### config.mk
export PLATFORM = ihp-sg13g2
export DESIGN_NAME = interrupt_controller_flat
export DESIGN_NICKNAME = d
export VERILOG_FILES = /design/src/rtl/interrupt_controller_if.sv /design/src/rtl/interrupt_controller.sv /design/src/flat_wrapper.sv
export SDC_FILE = /design/constraint.sdc
export NUM_CORES = 1
export LEC_CHECK = 0
export BUFFER_PORTS_ARGS = -buffer_cell sg13g2_buf_1
export CAP_MARGIN = 10
export CORE_MARGIN = 20
export CORE_UTILIZATION = 41
export DETAILED_ROUTE_END_ITERATION = 6
export GPL_TIMING_DRIVEN = 0
export PLACE_DENSITY = 0.77
export SYNTH_ARGS = -nofsm -noshare
export SYNTH_HDL_FRONTEND = slang
export SYNTH_SLANG_ARGS = --single-unit
### constraint.sdc
create_clock -name clk -period 0.8 [get_ports clk]
set_input_delay 0.08 -clock clk [delete_from_list [all_inputs] [get_ports clk]]
set_output_delay 0.08 -clock clk [all_outputs]
set_load 0.02 [all_outputs]
### src/rtl/interrupt_controller_if.sv
`default_nettype none
// ============================================================================
// Module      : interrupt_controller_if
// Description : Bundle of interrupt sources, configuration, CPU handshake and
//               status signals between the interrupt controller (slave) and
//               the PC/CPU logic driving it (master).
// Revision    : 1.0 - initial release
// ============================================================================
interface interrupt_controller_if;
    logic [3:0]  irq_in;
    logic        cfg_we;
    logic [3:0]  cfg_wdata;
    logic        interrupt_mask;
    logic        interrupt;
    logic        eoi;
    logic        alert;
    logic [1:0]  irq_id;
    logic [31:0] vector_pc;
    logic        in_service;
    logic [3:0]  pending;
    logic [3:0]  enable;

    // Controller side
    modport slave (
        input  irq_in, cfg_we, cfg_wdata, interrupt_mask, interrupt, eoi,
        output alert, irq_id, vector_pc, in_service, pending, enable
    );

    // CPU / source side
    modport master (
        output irq_in, cfg_we, cfg_wdata, interrupt_mask, interrupt, eoi,
        input  alert, irq_id, vector_pc, in_service, pending, enable
    );
endinterface
`default_nettype wire

### src/rtl/interrupt_controller.sv
`default_nettype none
// ============================================================================
// Module      : interrupt_controller
// Description : Four-source edge-triggered interrupt controller with per-source
//               enables, a global mask and an IDLE/ALERT/SERVICE handshake with
//               the PC logic. Handler address = VECTOR_BASE + 16*irq_id.
//               Optional macro INTC_ROUND_ROBIN_EN selects rotating priority
//               (search starts after the last granted id); when undefined,
//               fixed priority with the lowest index winning.
// Revision    : 1.0 - initial release
// ============================================================================
module interrupt_controller #(
    parameter logic [31:0] VECTOR_BASE = 32'd4096
) (
    input  wire logic             clk,
    input  wire logic             rst,
    interrupt_controller_if.slave bus
);

    typedef enum logic [1:0] {
        IDLE    = 2'd0,
        ALERT   = 2'd1,
        SERVICE = 2'd2
    } state_t;

    state_t     r_state;
    logic [3:0] r_irq_prev;
    logic [3:0] r_pending;
    logic [3:0] r_enable;
    logic [1:0] r_irq_id;
    logic       r_alert;
    logic       r_in_service;

    logic [3:0] w_rise;
    logic [3:0] w_eligible;
    logic [3:0] w_clear;
    logic [1:0] w_grant_id;
    logic       w_take;

    assign w_rise     = bus.irq_in & ~r_irq_prev;
    assign w_eligible = r_pending & r_enable;
    // Acknowledge only counts while an alert is outstanding.
    assign w_take     = (r_state == ALERT) && bus.interrupt;
    // A fresh edge on the serviced source in the same cycle re-sets it.
    assign w_clear    = w_take ? (4'b0001 << r_irq_id) : 4'b0000;

`ifdef INTC_ROUND_ROBIN_EN
    logic [1:0] r_ptr;
    logic [1:0] w_idx;

    // Rotating search: first eligible source after the last granted id.
    always_comb begin
        w_grant_id = 2'd0;
        w_idx      = 2'd0;
        for (int k = 4; k >= 1; k--) begin
            w_idx = r_ptr + 2'(k);
            if (w_eligible[w_idx]) begin
                w_grant_id = w_idx;
            end
        end
    end

    // Pointer follows each accepted grant; reset value makes source 0 first.
    always_ff @(posedge clk) begin
        if (rst) begin
            r_ptr <= 2'd3;
        end else if (w_take) begin
            r_ptr <= r_irq_id;
        end
    end
`else
    // Fixed priority: lowest eligible index wins.
    always_comb begin
        w_grant_id = 2'd0;
        for (int i = 3; i >= 0; i--) begin
            if (w_eligible[i]) begin
                w_grant_id = 2'(i);
            end
        end
    end
`endif

    // Edge history, pending and enable registers.
    always_ff @(posedge clk) begin
        if (rst) begin
            r_irq_prev <= 4'b0000;
            r_pending  <= 4'b0000;
            r_enable   <= 4'b1111;
        end else begin
            r_irq_prev <= bus.irq_in;
            r_pending  <= (r_pending & ~w_clear) | w_rise;
            if (bus.cfg_we) begin
                r_enable <= bus.cfg_wdata;
            end
        end
    end

    // Handshake FSM with registered alert / in_service outputs.
    always_ff @(posedge clk) begin
        if (rst) begin
            r_state      <= IDLE;
            r_irq_id     <= 2'd0;
            r_alert      <= 1'b0;
            r_in_service <= 1'b0;
        end else begin
            case (r_state)
                IDLE: begin
                    if ((w_eligible != 4'b0000) && !bus.interrupt_mask) begin
                        r_state  <= ALERT;
                        r_irq_id <= w_grant_id;
                        r_alert  <= 1'b1;
                    end
                end
                ALERT: begin
                    if (bus.interrupt) begin
                        r_state      <= SERVICE;
                        r_alert      <= 1'b0;
                        r_in_service <= 1'b1;
                    end
                end
                SERVICE: begin
                    if (bus.eoi) begin
                        r_state      <= IDLE;
                        r_in_service <= 1'b0;
                    end
                end
                default: begin
                    r_state      <= IDLE;
                    r_alert      <= 1'b0;
                    r_in_service <= 1'b0;
                end
            endcase
        end
    end

    assign bus.alert      = r_alert;
    assign bus.in_service = r_in_service;
    assign bus.irq_id     = r_irq_id;
    assign bus.vector_pc  = VECTOR_BASE + {26'd0, r_irq_id, 4'b0000};
    assign bus.pending    = r_pending;
    assign bus.enable     = r_enable;

endmodule
`default_nettype wire

### src/flat_wrapper.sv
// flat-port wrapper written by rule: the top's interface ports become plain ports
module interrupt_controller_flat 
#(
    parameter logic [31:0] VECTOR_BASE = 32'd4096
)
  (clk, rst, bus_irq_in, bus_cfg_we, bus_cfg_wdata, bus_interrupt_mask, bus_interrupt, bus_eoi, bus_alert, bus_irq_id, bus_vector_pc, bus_in_service, bus_pending, bus_enable);
  interrupt_controller_if bus_i ();
  input  wire logic clk;
  input  wire logic rst;
  input wire logic [$bits(bus_i.irq_in)-1:0] bus_irq_in;
  input wire logic [$bits(bus_i.cfg_we)-1:0] bus_cfg_we;
  input wire logic [$bits(bus_i.cfg_wdata)-1:0] bus_cfg_wdata;
  input wire logic [$bits(bus_i.interrupt_mask)-1:0] bus_interrupt_mask;
  input wire logic [$bits(bus_i.interrupt)-1:0] bus_interrupt;
  input wire logic [$bits(bus_i.eoi)-1:0] bus_eoi;
  output wire logic [$bits(bus_i.alert)-1:0] bus_alert;
  output wire logic [$bits(bus_i.irq_id)-1:0] bus_irq_id;
  output wire logic [$bits(bus_i.vector_pc)-1:0] bus_vector_pc;
  output wire logic [$bits(bus_i.in_service)-1:0] bus_in_service;
  output wire logic [$bits(bus_i.pending)-1:0] bus_pending;
  output wire logic [$bits(bus_i.enable)-1:0] bus_enable;
  assign bus_i.irq_in = bus_irq_in;
  assign bus_i.cfg_we = bus_cfg_we;
  assign bus_i.cfg_wdata = bus_cfg_wdata;
  assign bus_i.interrupt_mask = bus_interrupt_mask;
  assign bus_i.interrupt = bus_interrupt;
  assign bus_i.eoi = bus_eoi;
  assign bus_alert = bus_i.alert;
  assign bus_irq_id = bus_i.irq_id;
  assign bus_vector_pc = bus_i.vector_pc;
  assign bus_in_service = bus_i.in_service;
  assign bus_pending = bus_i.pending;
  assign bus_enable = bus_i.enable;
  interrupt_controller #(.VECTOR_BASE(VECTOR_BASE)) u_core (.clk(clk), .rst(rst), .bus(bus_i));
endmodule
==> results of run 1 <==
[metrics by stage]
| stage | area, um2 | std cells |
|---|---|---|
| global route | 2360 | 203 |
| finish | 2360 | 203 |
| global placement | 2230 | 188 |
| CTS | 2360 | 202 |
| floorplan | 2030 | 161 |
| detailed placement | 2240 | 190 |
[per-layer routing]
metal	wire (um)	vias up	share of wire (%)
Metal5	0	-	0
Metal4	53	0	1.4
Metal3	1510	10	39
Metal2	2330	350	60
Metal1	-	487	-
[cells in the mapped netlist (all sizes together)]
cell | count | area, um2
buf | 33 | 240
dfrbpq | 18 | 882
a21oi | 8 | 78.0
nand2 | 7 | 50.8
nor2b | 7 | 67.1
nand2b | 6 | 54.4
nand3 | 6 | 54.4
o21ai | 6 | 54.4
inv | 5 | 27.2
nor2 | 5 | 36.3
a22oi | 3 | 32.5
nand3b | 2 | 25.4
a21o | 1 | 12.7
a221oi | 1 | 14.5
nand4 | 1 | 10.9
nor3 | 1 | 9.07
nor4 | 1 | 10.9
or2 | 1 | 9.07
or3 | 1 | 12.7
tiehi | 1 | 7.26
tielo | 1 | 7.26
[cells in the final DEF (no fill, tap or decap)]
master    synthesis  layout
buf_1            33      67
tielo             1      29
tiehi             1      19
dfrbpq_1         18      12
a21oi_1           7       7
inv_1             5       7
nand2_1           7       7
nand2b_1          6       6
nand3_1           6       6
o21ai_1           6       6
nor2b_1           6       6
buf_2             0       6
dfrbpq_2          0       6
nor2_1            5       5
a22oi_1           3       3
nand3b_1          2       2
nor2b_2           1       1
nand4_1           1       1
or3_1             1       1
a21oi_2           1       1
a221oi_1          1       1
nor3_2            0       1
a21o_1            1       1
or2_1             1       1
nor4_1            1       1
[sequential cells by signal, summed over array words and instances (netlist names)]
signal                 cells
u_core.bus.alert           1
u_core.r_irq_prev          4
u_core.bus.enable          4
u_core.bus.in_service      1
u_core.bus.irq_id          2
u_core.bus.pending         4
u_core.r_state             2
[cells by family after synthesis]
| logic type | count (synthesis) | share of synthesized area, % |
|---|---|---|
| AND/OR/NAND/NOR | 38 | 20.1 |
| buffers and inverters | 38 | 15.7 |
| AO/OA/AOI/OAI | 19 | 11.3 |
| flip-flops | 18 | 52.0 |
| other | 2 | 0.856 |
[critical path, stage by stage, from the launching register on]
cell,delay (ps)
dfrbpq_2,220
or3_1,170
buf_1,80
buf_1,70
o21ai_1,80
nor2b_1,40
[where the power goes]
| group | internal, mW | total, mW | switching [mW] |
|---|---|---|---|
| clock network | 0.132 | 0.337 | 0.205 |
| registers | 1.27 | 1.31 | 0.0321 |
| logic | 0.111 | 0.310 | 0.199 |
| total | 1.52 | 1.95 | 0.436 |
[area by class of cell]
class | instances | share of cell area (%)
tie cells | 48 | 14.8
plain buffers | 33 | 10.1
clock inverters | 2 | 0.461
multi-input cells | 57 | 22.9
repair buffers | 35 | 10.8
flip-flops and latches | 18 | 37.8
clock buffers | 5 | 1.92
inverters | 5 | 1.15
[worst paths after layout]
path / start / endpoint / slack [ps] / cells past startpoint
max: u_core.r_state[1]$_SDFFE_PP0P_ / u_core.bus.irq_id[1]$_SDFFE_PP0P_ / 30 / 5
max reg2reg: u_core.r_state[1]$_SDFFE_PP0P_ / u_core.bus.irq_id[1]$_SDFFE_PP0P_ / 30 / 5
min reg2reg: u_core.bus.alert$_SDFFE_PP0P_ / u_core.bus.alert$_SDFFE_PP0P_ / 320 / 2
min: bus_irq_in[2] / u_core.r_irq_prev[2]$_SDFF_PP0_ / 40 / 2
[repair_timing]
action                                  in CTS  in global routing
endpoints found under the setup margin       6                  4
pin swaps                                    2                  7
setup buffers                                5                  2
gates resized for setup                      6                  4
hold buffers                                 0                  0
gates cloned                                 0                  0
==> report_table.html, run 1 <==
<table>
<tr><th>Metric</th><th>Value</th></tr>
<tr><th colspan="2">Place</th></tr>
<tr><td>Port-buffer cells</td><td>27</td></tr>
<tr><td>Final weighted congestion in routability-driven placement</td><td>0.522</td></tr>
<tr><td>DP HPWL</td><td>3.23 mm</td></tr>
<tr><td>Minimum setup slack after placement</td><td>-113 ps</td></tr>
<tr><th colspan="2">Route</th></tr>
<tr><td>DRC marker count from the first detailed-route iteration</td><td>36</td></tr>
<tr><td>Total routed wirelength</td><td>3.90 mm</td></tr>
<tr><td>WL per Instance</td><td>19.2 um</td></tr>
<tr><td>Count of unresolved DRC violations after routing</td><td>0</td></tr>
<tr><td>Vias per std cell</td><td>4.17</td></tr>
<tr><td>Remaining number of nets flagged by the antenna check after routing</td><td>0</td></tr>
<tr><td>Total via count in the routed design</td><td>847</td></tr>
<tr><td>Pre-Repair DR Iteration Count</td><td>4</td></tr>
<tr><th colspan="2">Power</th></tr>
<tr><td>Power per unit of standard cell area</td><td>827 nW/um2</td></tr>
<tr><td>Leakage power</td><td>102 nW</td></tr>
<tr><td>Worst IR drop on VDD</td><td>3.27 mV</td></tr>
<tr><td>Total chip power</td><td>1.95 mW</td></tr>
<tr><th colspan="2">Floorplan</th></tr>
<tr><td>Number of tap instances</td><td>0</td></tr>
<tr><td>Area of the die</td><td>10900 um2</td></tr>
<tr><td>Die width</td><td>104 um</td></tr>
<tr><td>Site Rows</td><td>16</td></tr>
<tr><td>I/O pin count</td><td>58</td></tr>
<tr><td>Placeable Area</td><td>3860 um2</td></tr>
<tr><td>Starting density of the core</td><td>43.9%</td></tr>
<tr><td>Floorplan die height</td><td>104 um</td></tr>
<tr><th colspan="2">Layout</th></tr>
<tr><td>Post-layout nets</td><td>217</td></tr>
<tr><td>FF/Latch Area</td><td>893 um2</td></tr>
<tr><td>Share of layout cells above drive strength 1</td><td>7.39%</td></tr>
<tr><td>Layout-stage area growth over the synthesis result</td><td>39.1%</td></tr>
<tr><td>Utilization of the core after routing</td><td>61.1%</td></tr>
<tr><td>Area taken by multi-input logic gates</td><td>541 um2</td></tr>
<tr><td>Antenna fix cells</td><td>0</td></tr>
<tr><td>Number of fill cells in the layout</td><td>215</td></tr>
<tr><th colspan="2">GRT</th></tr>
<tr><td>Pin count of the biggest net entering global routing</td><td>9</td></tr>
<tr><td>Global-route wire length before repair</td><td>5.87 mm</td></tr>
<tr><td>GR Util All Layers</td><td>5.20%</td></tr>
<tr><td>Number of global-route vias before repair</td><td>852</td></tr>
<tr><td>Metal3 Usage GRT</td><td>7.60%</td></tr>
<tr><td>Antenna violations before repair</td><td>0</td></tr>
<tr><td>Total congestion overflow after global routing</td><td>0</td></tr>
<tr><td>Metal4 demand-to-capacity share in global routing</td><td>0%</td></tr>
<tr><td>Metal2 track demand over resource in global routing</td><td>14.1%</td></tr>
<tr><td>GRT busiest layer</td><td>Metal2</td></tr>
<tr><th colspan="2">Status</th></tr>
<tr><td>Status</td><td>finished clean</td></tr>
<tr><th colspan="2">Timing</th></tr>
<tr><td>Slew Limit Fails</td><td>0</td></tr>
<tr><td>Worst relative slew slack</td><td>93.3%</td></tr>
<tr><td>Actual slew at the worst max-slew pin</td><td>168 ps</td></tr>
<tr><td>Final Hold Fails</td><td>0</td></tr>
<tr><td>Setup repair after global routing missed its margin</td><td>true</td></tr>
<tr><td>Final setup viols</td><td>0</td></tr>
<tr><td>Final worst path period need</td><td>768 ps</td></tr>
<tr><td>Post-route clock period utilization</td><td>95.9%</td></tr>
<tr><td>Achievable Freq</td><td>1300 MHz</td></tr>
<tr><td>Total negative setup slack</td><td>0 ps</td></tr>
<tr><td>Max-fanout violation count</td><td>0</td></tr>
<tr><td>Clock skew after layout</td><td>6.36 ps</td></tr>
<tr><td>Hold_ws</td><td>36.7 ps</td></tr>
<tr><td>Least setup slack across all paths after layout</td><td>32.5 ps</td></tr>
<tr><th colspan="2">Clocking</th></tr>
<tr><td>Number of clock sinks seen by CTS</td><td>18</td></tr>
<tr><td>Clock latency of the later-clocked register in the worst-skew pair</td><td>190 ps</td></tr>
<tr><td>TritonCTS Buffers</td><td>5</td></tr>
<tr><td>Clock tree from TritonCTS</td><td>built</td></tr>
<tr><td>Root buffer cell</td><td>buf_2</td></tr>
<tr><td>Clk slew on worst S/H paths</td><td>60 ps</td></tr>
<tr><td>Max Root-Sink Buffers</td><td>2</td></tr>
<tr><td>Number of H-tree branching levels</td><td>2</td></tr>
<tr><th colspan="2">Critical path</th></tr>
<tr><td>Required time at the worst-slack endpoint</td><td>880 ps</td></tr>
<tr><td>Setup crit start kind</td><td>register</td></tr>
<tr><td>Startpoint-to-endpoint class of the critical path</td><td>register to register</td></tr>
<tr><td>Worst Setup End Kind</td><td>register</td></tr>
<tr><td>Max FO, Critical Path</td><td>5</td></tr>
<tr><td>CP Data Arrival Time</td><td>850 ps</td></tr>
<tr><th colspan="2">Logic synthesis</th></tr>
<tr><td>Number of distinct standard cells referenced by the synthesized netlist</td><td>23</td></tr>
<tr><td>Average instance area after synthesis</td><td>14.8 um2</td></tr>
<tr><td>Count of synthesis-stage warnings from yosys</td><td>1</td></tr>
<tr><td>Post-synthesis register bit count</td><td>18</td></tr>
<tr><td>Register area share after synthesis</td><td>52.0%</td></tr>
<tr><td>Post-synthesis instance area</td><td>1700 um2</td></tr>
<tr><td>Synth Instances</td><td>115</td></tr>
<tr><th colspan="2">Hold path</th></tr>
<tr><td>Min-delay worst type</td><td>input pin to register</td></tr>
<tr><th colspan="2">Job</th></tr>
<tr><td>Number of maximum-capacitance constraint violations</td><td>0</td></tr>
</table>
Note: power is estimated with default switching activity, not from simulation.
==> inputs of run 2 (changes only) <==
SETUP_SLACK_MARGIN = 0.4   (was default)
==> run 2 against run 1 <==
  * The flow now finishes with violations (setup timing)
  * Hold slack better by 5.2 ps
  * Sequential share of layout area down 6.7 points
  * Design area up 24%
  * Flip-flop and latch count unchanged
  * Final cell count up 5.4%
  * Routed wire length up 14%
  * Combinational power up 62%
  * Clock-buffer cell count up 1
  * Core utilization up 14 points
  * Fmax down 9.2%
  * Largest power group unchanged
  * Highest routed layer unchanged
==> report_table.html, run 2 (synthesis results as in run 1) <==
<table>
<tr><th>Metric</th><th>Value</th></tr>
<tr><th colspan="2">Status</th></tr>
<tr><td>Status</td><td>finished with violations (was finished clean)</td></tr>
<tr><td>Violated checks</td><td>setup timing</td></tr>
<tr><th colspan="2">Timing</th></tr>
<tr><td>Actual slew at the worst max-slew pin</td><td>151 ps (was 168 ps)</td></tr>
<tr><td>Slew Limit Fails</td><td>0 (unchanged)</td></tr>
<tr><td>Final setup viols</td><td>2 (was 0)</td></tr>
<tr><td>Post-route clock period utilization</td><td>106% (was 95.9%)</td></tr>
<tr><td>Setup repair after global routing missed its margin</td><td>true (unchanged)</td></tr>
<tr><td>Achievable Freq</td><td>1180 MHz (was 1300 MHz)</td></tr>
<tr><td>Final Hold Fails</td><td>0 (unchanged)</td></tr>
<tr><td>Least setup slack across all paths after layout</td><td>-45.6 ps (was 32.5 ps)</td></tr>
<tr><td>Total negative setup slack</td><td>-80.1 ps (was 0 ps)</td></tr>
<tr><td>Clock skew after layout</td><td>10.3 ps (was 6.36 ps)</td></tr>
<tr><td>Max-fanout violation count</td><td>0 (unchanged)</td></tr>
<tr><td>Worst relative slew slack</td><td>94.0% (was 93.3%)</td></tr>
<tr><td>Final worst path period need</td><td>846 ps (was 768 ps)</td></tr>
<tr><th colspan="2">Layout</th></tr>
<tr><td>Area taken by multi-input logic gates</td><td>557 um2 (was 541 um2)</td></tr>
<tr><td>Post-layout nets</td><td>227 (was 217)</td></tr>
<tr><td>Most frequent standard cell in the layout excluding fill and tap cells</td><td>buf_1 (unchanged)</td></tr>
<tr><td>FF/Latch Area</td><td>907 um2 (was 893 um2)</td></tr>
<tr><td>Utilization of the core after routing</td><td>75.6% (was 61.1%)</td></tr>
<tr><td>Most frequent cells in the layout</td><td>buf_1, tielo, tiehi (unchanged)</td></tr>
<tr><td>Antenna fix cells</td><td>0 (unchanged)</td></tr>
<tr><td>Layout-stage area growth over the synthesis result</td><td>72.1% (was 39.1%)</td></tr>
<tr><td>Share of layout cells above drive strength 1</td><td>23.8% (was 7.39%)</td></tr>
<tr><td>Number of fill cells in the layout</td><td>174 (was 215)</td></tr>
<tr><th colspan="2">Critical path</th></tr>
<tr><td>Slowest stage cell, crit path</td><td>dfrbpq_2 (unchanged)</td></tr>
<tr><td>Required time at the worst-slack endpoint</td><td>870 ps (was 880 ps)</td></tr>
<tr><td>Worst Setup End Kind</td><td>register (unchanged)</td></tr>
<tr><td>Reg-to-reg slack, setup</td><td>-50 ps (was 30 ps)</td></tr>
<tr><td>Worst-path cell chain</td><td>buf_8 -&gt; or3_1 -&gt; a21oi_2 -&gt; nor3_1 -&gt; a21o_1 (was or3_1 -&gt; buf_1 -&gt; buf_1 -&gt; o21ai_1 -&gt; nor2b_1)</td></tr>
<tr><td>Max FO, Critical Path</td><td>4 (was 5)</td></tr>
<tr><td>Startpoint-to-endpoint class of the critical path</td><td>register to register (unchanged)</td></tr>
<tr><td>CP max stage delay</td><td>200 ps (was 220 ps)</td></tr>
<tr><td>CP Data Arrival Time</td><td>920 ps (was 850 ps)</td></tr>
<tr><td>Setup crit start kind</td><td>register (unchanged)</td></tr>
<tr><th colspan="2">Floorplan</th></tr>
<tr><td>Die width</td><td>104 um (unchanged)</td></tr>
<tr><td>Site Rows</td><td>16 (unchanged)</td></tr>
<tr><td>Area of the die</td><td>10900 um2 (unchanged)</td></tr>
<tr><td>Placeable Area</td><td>3860 um2 (unchanged)</td></tr>
<tr><td>Starting density of the core</td><td>43.9% (unchanged)</td></tr>
<tr><td>I/O pin count</td><td>58 (unchanged)</td></tr>
<tr><td>Floorplan die height</td><td>104 um (unchanged)</td></tr>
<tr><td>Number of tap instances</td><td>0 (unchanged)</td></tr>
<tr><th colspan="2">Clocking</th></tr>
<tr><td>TritonCTS Buffers</td><td>5 (unchanged)</td></tr>
<tr><td>Clk slew on worst S/H paths</td><td>60 ps (about the same)</td></tr>
<tr><td>Clock latency of the later-clocked register in the worst-skew pair</td><td>190 ps (about the same)</td></tr>
<tr><td>Max Root-Sink Buffers</td><td>2 (unchanged)</td></tr>
<tr><td>Number of clock sinks seen by CTS</td><td>18 (unchanged)</td></tr>
<tr><td>Root buffer cell</td><td>buf_2 (unchanged)</td></tr>
<tr><td>Hold-fix buffers at CTS</td><td>0 (unchanged)</td></tr>
<tr><td>Number of H-tree branching levels</td><td>2 (unchanged)</td></tr>
<tr><td>Clock tree from TritonCTS</td><td>built (unchanged)</td></tr>
<tr><th colspan="2">Power</th></tr>
<tr><td>Worst IR drop on VDD</td><td>6.35 mV (was 3.27 mV)</td></tr>
<tr><td>Leakage power</td><td>86.5 nW (was 102 nW)</td></tr>
<tr><td>Power per unit of standard cell area</td><td>741 nW/um2 (was 827 nW/um2)</td></tr>
<tr><td>Total chip power</td><td>2.16 mW (was 1.95 mW)</td></tr>
<tr><th colspan="2">Job</th></tr>
<tr><td>Number of maximum-capacitance constraint violations</td><td>0 (unchanged)</td></tr>
<tr><th colspan="2">GRT</th></tr>
<tr><td>Pin count of the biggest net entering global routing</td><td>9 (unchanged)</td></tr>
<tr><td>Total congestion overflow after global routing</td><td>0 (unchanged)</td></tr>
<tr><td>Number of global-route vias before repair</td><td>905 (was 852)</td></tr>
<tr><td>Global-route wire length before repair</td><td>6.69 mm (was 5.87 mm)</td></tr>
<tr><td>GR Util All Layers</td><td>5.82% (was 5.20%)</td></tr>
<tr><td>Antenna violations before repair</td><td>0 (unchanged)</td></tr>
<tr><th colspan="2">Place</th></tr>
<tr><td>Final weighted congestion in routability-driven placement</td><td>0.583 (was 0.522)</td></tr>
<tr><td>DP HPWL</td><td>3.26 mm (was 3.23 mm)</td></tr>
<tr><td>Port-buffer cells</td><td>27 (unchanged)</td></tr>
<tr><th colspan="2">Hold path</th></tr>
<tr><td>Min-delay worst type</td><td>input pin to register (unchanged)</td></tr>
<tr><th colspan="2">Route</th></tr>
<tr><td>Count of unresolved DRC violations after routing</td><td>0 (unchanged)</td></tr>
<tr><td>WL per Instance</td><td>20.8 um (was 19.2 um)</td></tr>
<tr><td>DRC marker count from the first detailed-route iteration</td><td>50 (was 36)</td></tr>
<tr><td>Remaining number of nets flagged by the antenna check after routing</td><td>0 (unchanged)</td></tr>
<tr><td>Vias per std cell</td><td>4.32 (was 4.17)</td></tr>
<tr><td>Pre-Repair DR Iteration Count</td><td>4 (unchanged)</td></tr>
<tr><td>Total routed wirelength</td><td>4.44 mm (was 3.90 mm)</td></tr>
<tr><td>Total via count in the routed design</td><td>924 (was 847)</td></tr>
</table>
-- run 2: area by class of cell --
class / instances / share of cell area [%]
Sequential cell: 18 / 31.1
Timing Repair Buffer: 45 / 25.4
Multi-Input combinational cell: 57 / 19.1
Tie cell: 48 / 11.9
Buffer: 33 / 9.32
Clock buffer: 6 / 1.80
Inverter: 5 / 0.994
Clock inverter: 2 / 0.373
-- run 2: worst paths after layout --
path / cells past startpoint / startpoint / endpoint
worst max-delay path: 5 / u_core.r_state[0]$_SDFFE_PP0P_ / u_core.bus.irq_id[0]$_SDFFE_PP0P_
worst max register to register: 5 / u_core.r_state[0]$_SDFFE_PP0P_ / u_core.bus.irq_id[0]$_SDFFE_PP0P_
worst min register to register: 2 / u_core.r_irq_prev[3]$_SDFF_PP0_ / u_core.bus.pending[3]$_SDFF_PP0_
worst min-delay path: 2 / bus_irq_in[0] / u_core.r_irq_prev[0]$_SDFF_PP0_
-- run 2: critical path: cells and delay by family (launching register included) --
family	cells	cell delay, ps
AO/OA/AOI/OAI	2	220
flip-flops	1	200
AND/OR/NAND/NOR	2	240
buffers and inverters	1	70
-- run 2: repair_timing --
item / 4_1_cts / 5_1_grt
cloned: 0 / 0
resized for setup: 41 / 8
hold endpoints to repair: 0 / 0
endpoints found under the setup margin: 32 / 30
setup buffers: 10 / 6
pin swaps: 7 / 4
-- run 2: metal layers --
layer	part of all wire, %	up-vias	wire length, um	GRT usage [%]
Metal1	-	512	-	-
Metal2	59	377	2640	16.7
Metal3	37	35	1660	7.80
Metal4	3.2	0	140	0
Metal5	0	-	0	0
-- run 2: where the power goes --
group	switching, mW	internal, mW	total [mW]
Clock	0.188	0.145	0.333
Sequential	0.0419	1.28	1.33
Combinational	0.229	0.273	0.502
-- run 2: through the flow --
step,hold slack (ps),area [um2],setup slack [ps],cells
global route,18.7,2920,-93.5,214
global placement,242,2300,34.0,188
finish,41.9,2920,-45.6,214
CTS,41.6,2800,-49.8,208
floorplan,133,2100,93.1,161
detailed placement,244,2310,-91.8,190
==> inputs of run 3 (changes only) <==
ABC_AREA = 1   (was default)
PLACE_DENSITY = 0.76   (was 0.77)
==> run 3 against run 2 <==
  * Synthesized cell count increased by 8.7%
  * Clock-buffer cell count did not move
  * Combinational power increased by 8.4%
  * The flow now finishes without violations
  * Fmax increased by 7.5%
  * First-iteration DRC count grew 16%
  * Largest power group unchanged
  * Design area down 2.1%
==> report_table.html, run 3 <==
<table>
<tr><th>Metric</th><th>Value</th></tr>
<tr><th colspan="2">Logic synthesis</th></tr>
<tr><td>Post-synth top area share</td><td>49.8% (was 52.0%)</td></tr>
<tr><td>Post-synthesis instance area</td><td>1770 um2 (was 1700 um2)</td></tr>
<tr><td>Count of synthesis-stage warnings from yosys</td><td>1 (unchanged)</td></tr>
<tr><td>Post-synth top flop</td><td>dfrbpq_1 (unchanged)</td></tr>
<tr><td>Number of distinct standard cells referenced by the synthesized netlist</td><td>21 (was 23)</td></tr>
<tr><td>Post-synthesis register bit count</td><td>18 (unchanged)</td></tr>
<tr><td>Commonest cells in the netlist</td><td>buf_1, dfrbpq_1, nand2_1 (was buf_1, dfrbpq_1, a21oi_1, nand2_1)</td></tr>
<tr><td>Leading cell types by total area after synthesis</td><td>dfrbpq_1, buf_1, nand2_1 (was dfrbpq_1, buf_1, a21oi_1)</td></tr>
<tr><td>Average instance area after synthesis</td><td>14.2 um2 (was 14.8 um2)</td></tr>
<tr><td>Synth Instances</td><td>125 (was 115)</td></tr>
<tr><td>Top-count cell post-synth</td><td>buf_1 (unchanged)</td></tr>
<tr><td>Largest area contributor in the synthesized netlist</td><td>dfrbpq_1 (unchanged)</td></tr>
<tr><td>Register area share after synthesis</td><td>49.8% (was 52.0%)</td></tr>
<tr><th colspan="2">Power</th></tr>
<tr><td>Total chip power</td><td>2.24 mW (was 2.16 mW)</td></tr>
<tr><td>Worst IR drop on VDD</td><td>5.44 mV (was 6.35 mV)</td></tr>
<tr><td>Power per unit of standard cell area</td><td>783 nW/um2 (was 741 nW/um2)</td></tr>
<tr><td>Leakage power</td><td>90.4 nW (was 86.5 nW)</td></tr>
<tr><th colspan="2">Clocking</th></tr>
<tr><td>Number of H-tree branching levels</td><td>2 (unchanged)</td></tr>
<tr><td>Number of clock sinks seen by CTS</td><td>18 (unchanged)</td></tr>
<tr><td>Clock latency of the later-clocked register in the worst-skew pair</td><td>190 ps (about the same)</td></tr>
<tr><td>Clk slew on worst S/H paths</td><td>70 ps (was 60 ps)</td></tr>
<tr><td>Root buffer cell</td><td>buf_2 (unchanged)</td></tr>
<tr><td>TritonCTS Buffers</td><td>5 (unchanged)</td></tr>
<tr><td>Max Root-Sink Buffers</td><td>2 (unchanged)</td></tr>
<tr><td>Clock tree from TritonCTS</td><td>built (unchanged)</td></tr>
<tr><th colspan="2">Timing</th></tr>
<tr><td>Final setup viols</td><td>0 (was 2)</td></tr>
<tr><td>Final worst path period need</td><td>787 ps (was 846 ps)</td></tr>
<tr><td>Achievable Freq</td><td>1270 MHz (was 1180 MHz)</td></tr>
<tr><td>Setup repair after global routing missed its margin</td><td>true (unchanged)</td></tr>
<tr><td>Clock skew after layout</td><td>12.1 ps (was 10.3 ps)</td></tr>
<tr><td>Worst relative slew slack</td><td>93.4% (was 94.0%)</td></tr>
<tr><td>Slew Limit Fails</td><td>0 (unchanged)</td></tr>
<tr><td>Post-route clock period utilization</td><td>98.4% (was 106%)</td></tr>
<tr><td>Final Hold Fails</td><td>0 (unchanged)</td></tr>
<tr><td>Max-fanout violation count</td><td>0 (unchanged)</td></tr>
<tr><td>Actual slew at the worst max-slew pin</td><td>165 ps (was 151 ps)</td></tr>
<tr><th colspan="2">Layout</th></tr>
<tr><td>Share of layout cells above drive strength 1</td><td>27.9% (was 23.8%)</td></tr>
<tr><td>Antenna fix cells</td><td>0 (unchanged)</td></tr>
<tr><td>Most frequent cells in the layout</td><td>buf_1, tielo, tiehi (unchanged)</td></tr>
<tr><td>Post-layout nets</td><td>235 (was 227)</td></tr>
<tr><td>Layout-stage area growth over the synthesis result</td><td>61.6% (was 72.1%)</td></tr>
<tr><td>Cell area after layout</td><td>2860 um2 (was 2920 um2)</td></tr>
<tr><td>Most frequent standard cell in the layout excluding fill and tap cells</td><td>buf_1 (unchanged)</td></tr>
<tr><th colspan="2">Place</th></tr>
<tr><td>Post-placement cell area</td><td>2360 um2 (was 2310 um2)</td></tr>
<tr><td>DP HPWL</td><td>3.34 mm (was 3.26 mm)</td></tr>
<tr><td>Port-buffer cells</td><td>27 (unchanged)</td></tr>
<tr><td>Final weighted congestion in routability-driven placement</td><td>0.524 (was 0.583)</td></tr>
<tr><th colspan="2">Route</th></tr>
<tr><td>Pre-Repair DR Iteration Count</td><td>2 (was 4)</td></tr>
<tr><td>Vias per std cell</td><td>3.97 (was 4.32)</td></tr>
<tr><td>DRC marker count from the first detailed-route iteration</td><td>58 (was 50)</td></tr>
<tr><td>Total via count in the routed design</td><td>881 (was 924)</td></tr>
<tr><td>Wire length on Metal3</td><td>1.57 mm (was 1.66 mm)</td></tr>
<tr><td>Highest Signal Layer</td><td>Metal3 (was Metal4)</td></tr>
<tr><td>Remaining number of nets flagged by the antenna check after routing</td><td>0 (unchanged)</td></tr>
<tr><td>WL per Instance</td><td>19.0 um (was 20.8 um)</td></tr>
<tr><td>Count of unresolved DRC violations after routing</td><td>0 (unchanged)</td></tr>
<tr><td>Length of routed wiring on Metal2</td><td>2.64 mm (about the same)</td></tr>
<tr><td>Total routed wirelength</td><td>4.21 mm (was 4.44 mm)</td></tr>
<tr><td>Metal4 Wirelength</td><td>0 um (was 140 um)</td></tr>
<tr><th colspan="2">Job</th></tr>
<tr><td>Number of maximum-capacitance constraint violations</td><td>0 (unchanged)</td></tr>
<tr><th colspan="2">Floorplan</th></tr>
<tr><td>Placeable Area</td><td>3950 um2 (was 3860 um2)</td></tr>
<tr><td>Number of tap instances</td><td>0 (unchanged)</td></tr>
<tr><td>I/O pin count</td><td>58 (unchanged)</td></tr>
<tr><td>Site Rows</td><td>16 (unchanged)</td></tr>
<tr><td>Die width</td><td>106 um (was 104 um)</td></tr>
<tr><td>Area of the die</td><td>11200 um2 (was 10900 um2)</td></tr>
<tr><td>Starting density of the core</td><td>44.8% (was 43.9%)</td></tr>
<tr><td>Floorplan die height</td><td>106 um (was 104 um)</td></tr>
<tr><th colspan="2">Status</th></tr>
<tr><td>Status</td><td>finished clean (was finished with violations)</td></tr>
<tr><th colspan="2">GRT</th></tr>
<tr><td>GR Util All Layers</td><td>5.32% (was 5.82%)</td></tr>
<tr><td>Pin count of the biggest net entering global routing</td><td>9 (unchanged)</td></tr>
<tr><td>Number of global-route vias before repair</td><td>862 (was 905)</td></tr>
<tr><td>Global-route wire length before repair</td><td>6.11 mm (was 6.69 mm)</td></tr>
<tr><td>Total congestion overflow after global routing</td><td>0 (unchanged)</td></tr>
<tr><td>Antenna violations before repair</td><td>0 (unchanged)</td></tr>
<tr><th colspan="2">Critical path</th></tr>
<tr><td>Max FO, Critical Path</td><td>3 (was 4)</td></tr>
<tr><td>Worst Setup End Kind</td><td>register (unchanged)</td></tr>
<tr><td>CP Data Arrival Time</td><td>880 ps (was 920 ps)</td></tr>
<tr><td>Required time at the worst-slack endpoint</td><td>890 ps (was 870 ps)</td></tr>
<tr><td>Startpoint-to-endpoint class of the critical path</td><td>register to register (unchanged)</td></tr>
<tr><td>Setup crit start kind</td><td>register (unchanged)</td></tr>
<tr><th colspan="2">Hold path</th></tr>
<tr><td>Min-delay worst type</td><td>input pin to register (unchanged)</td></tr>
</table>
==> run 3: changes by cell type after synthesis, sizes merged, moves of 2 or more <==
cell,change
a22oi,-3
nor2,-2
nand2b,-2
nand2,+12
inv,+7
nand3,+4
==> run 3: final timing paths <==
kind | start | endpoint | slack [ps] | cells after the start
min reg2reg | u_core.r_irq_prev[0]$_SDFF_PP0_ | u_core.bus.pending[0]$_SDFF_PP0_ | 320 | 2
max reg2reg | u_core.bus.pending[0]$_SDFF_PP0_ | u_core.bus.irq_id[0]$_SDFFE_PP0P_ | 10 | 5
min | bus_irq_in[1] | u_core.r_irq_prev[1]$_SDFF_PP0_ | 30 | 2
max | u_core.bus.pending[0]$_SDFF_PP0_ | u_core.bus.irq_id[0]$_SDFFE_PP0P_ | 10 | 5
==> run 3: worst max-delay path: stages (launching register included) <==
cell and delay (ps):
dfrbpq_2 210, nand2_2 50, nand2_2 60, o21ai_1 150
nand2_1 110, nor2b_2 100
==> run 3: layout make-up <==
cell class | instances | area (um2)
buffer | 33 | 259
clock buffer | 6 | 52.6
clock inverter | 2 | 10.9
fill | 186 | 1090
inverter | 12 | 94.3
multi-input combinational | 60 | 573
sequential | 18 | 905
tie | 48 | 348
timing repair buffer | 43 | 615
==> run 3: stage by stage <==
step	hold slack, ps	TNS (ps)	setup slack (ps)	utilization [%]	cells
5_1_grt	16.5	-80.0	-37.9	72.4	222
4_1_cts	31.0	0	44.4	68.8	218
2_1_floorplan	141	0	122	-	171
6_report	33.8	0	13.2	72.4	222
3_3_place_gp	240	0	74.4	59.6	198
3_5_place_dp	245	0	28.1	59.7	199
==> run 3: repair_timing <==
action                                  CTS  global route
setup buffers                            11             4
hold buffers                              0             0
pin swaps                                 2             3
endpoints found under the setup margin   29            29
resized for setup                        32            12
cloned                                    0             0
==> run 3: per-layer routing <==
| metal | track usage (%) | up-vias |
|---|---|---|
| Metal1 | - | 519 |
| Metal2 | 14.8 | 362 |
| Metal3 | 7.50 | 0 |
| Metal4 | 0 | 0 |
| Metal5 | 0 | - |
==> run 3: logic make-up (layout without fill, tap and decap cells) <==
| group | count (synthesis) | in the layout | synth area share, % |
|---|---|---|---|
| compound gates | 14 | 14 | 7.18 |
| simple gates | 46 | 46 | 23.8 |
| buf+inv | 45 | 96 | 18.4 |
| flops | 18 | 18 | 49.8 |
| other cells | 2 | 48 | 0.821 |
==> run 3: power breakdown <==
group,total (mW),internal [mW],switching (mW)
Clock,0.355,0.146,0.209
Sequential,1.34,1.29,0.0466
Combinational,0.544,0.284,0.260
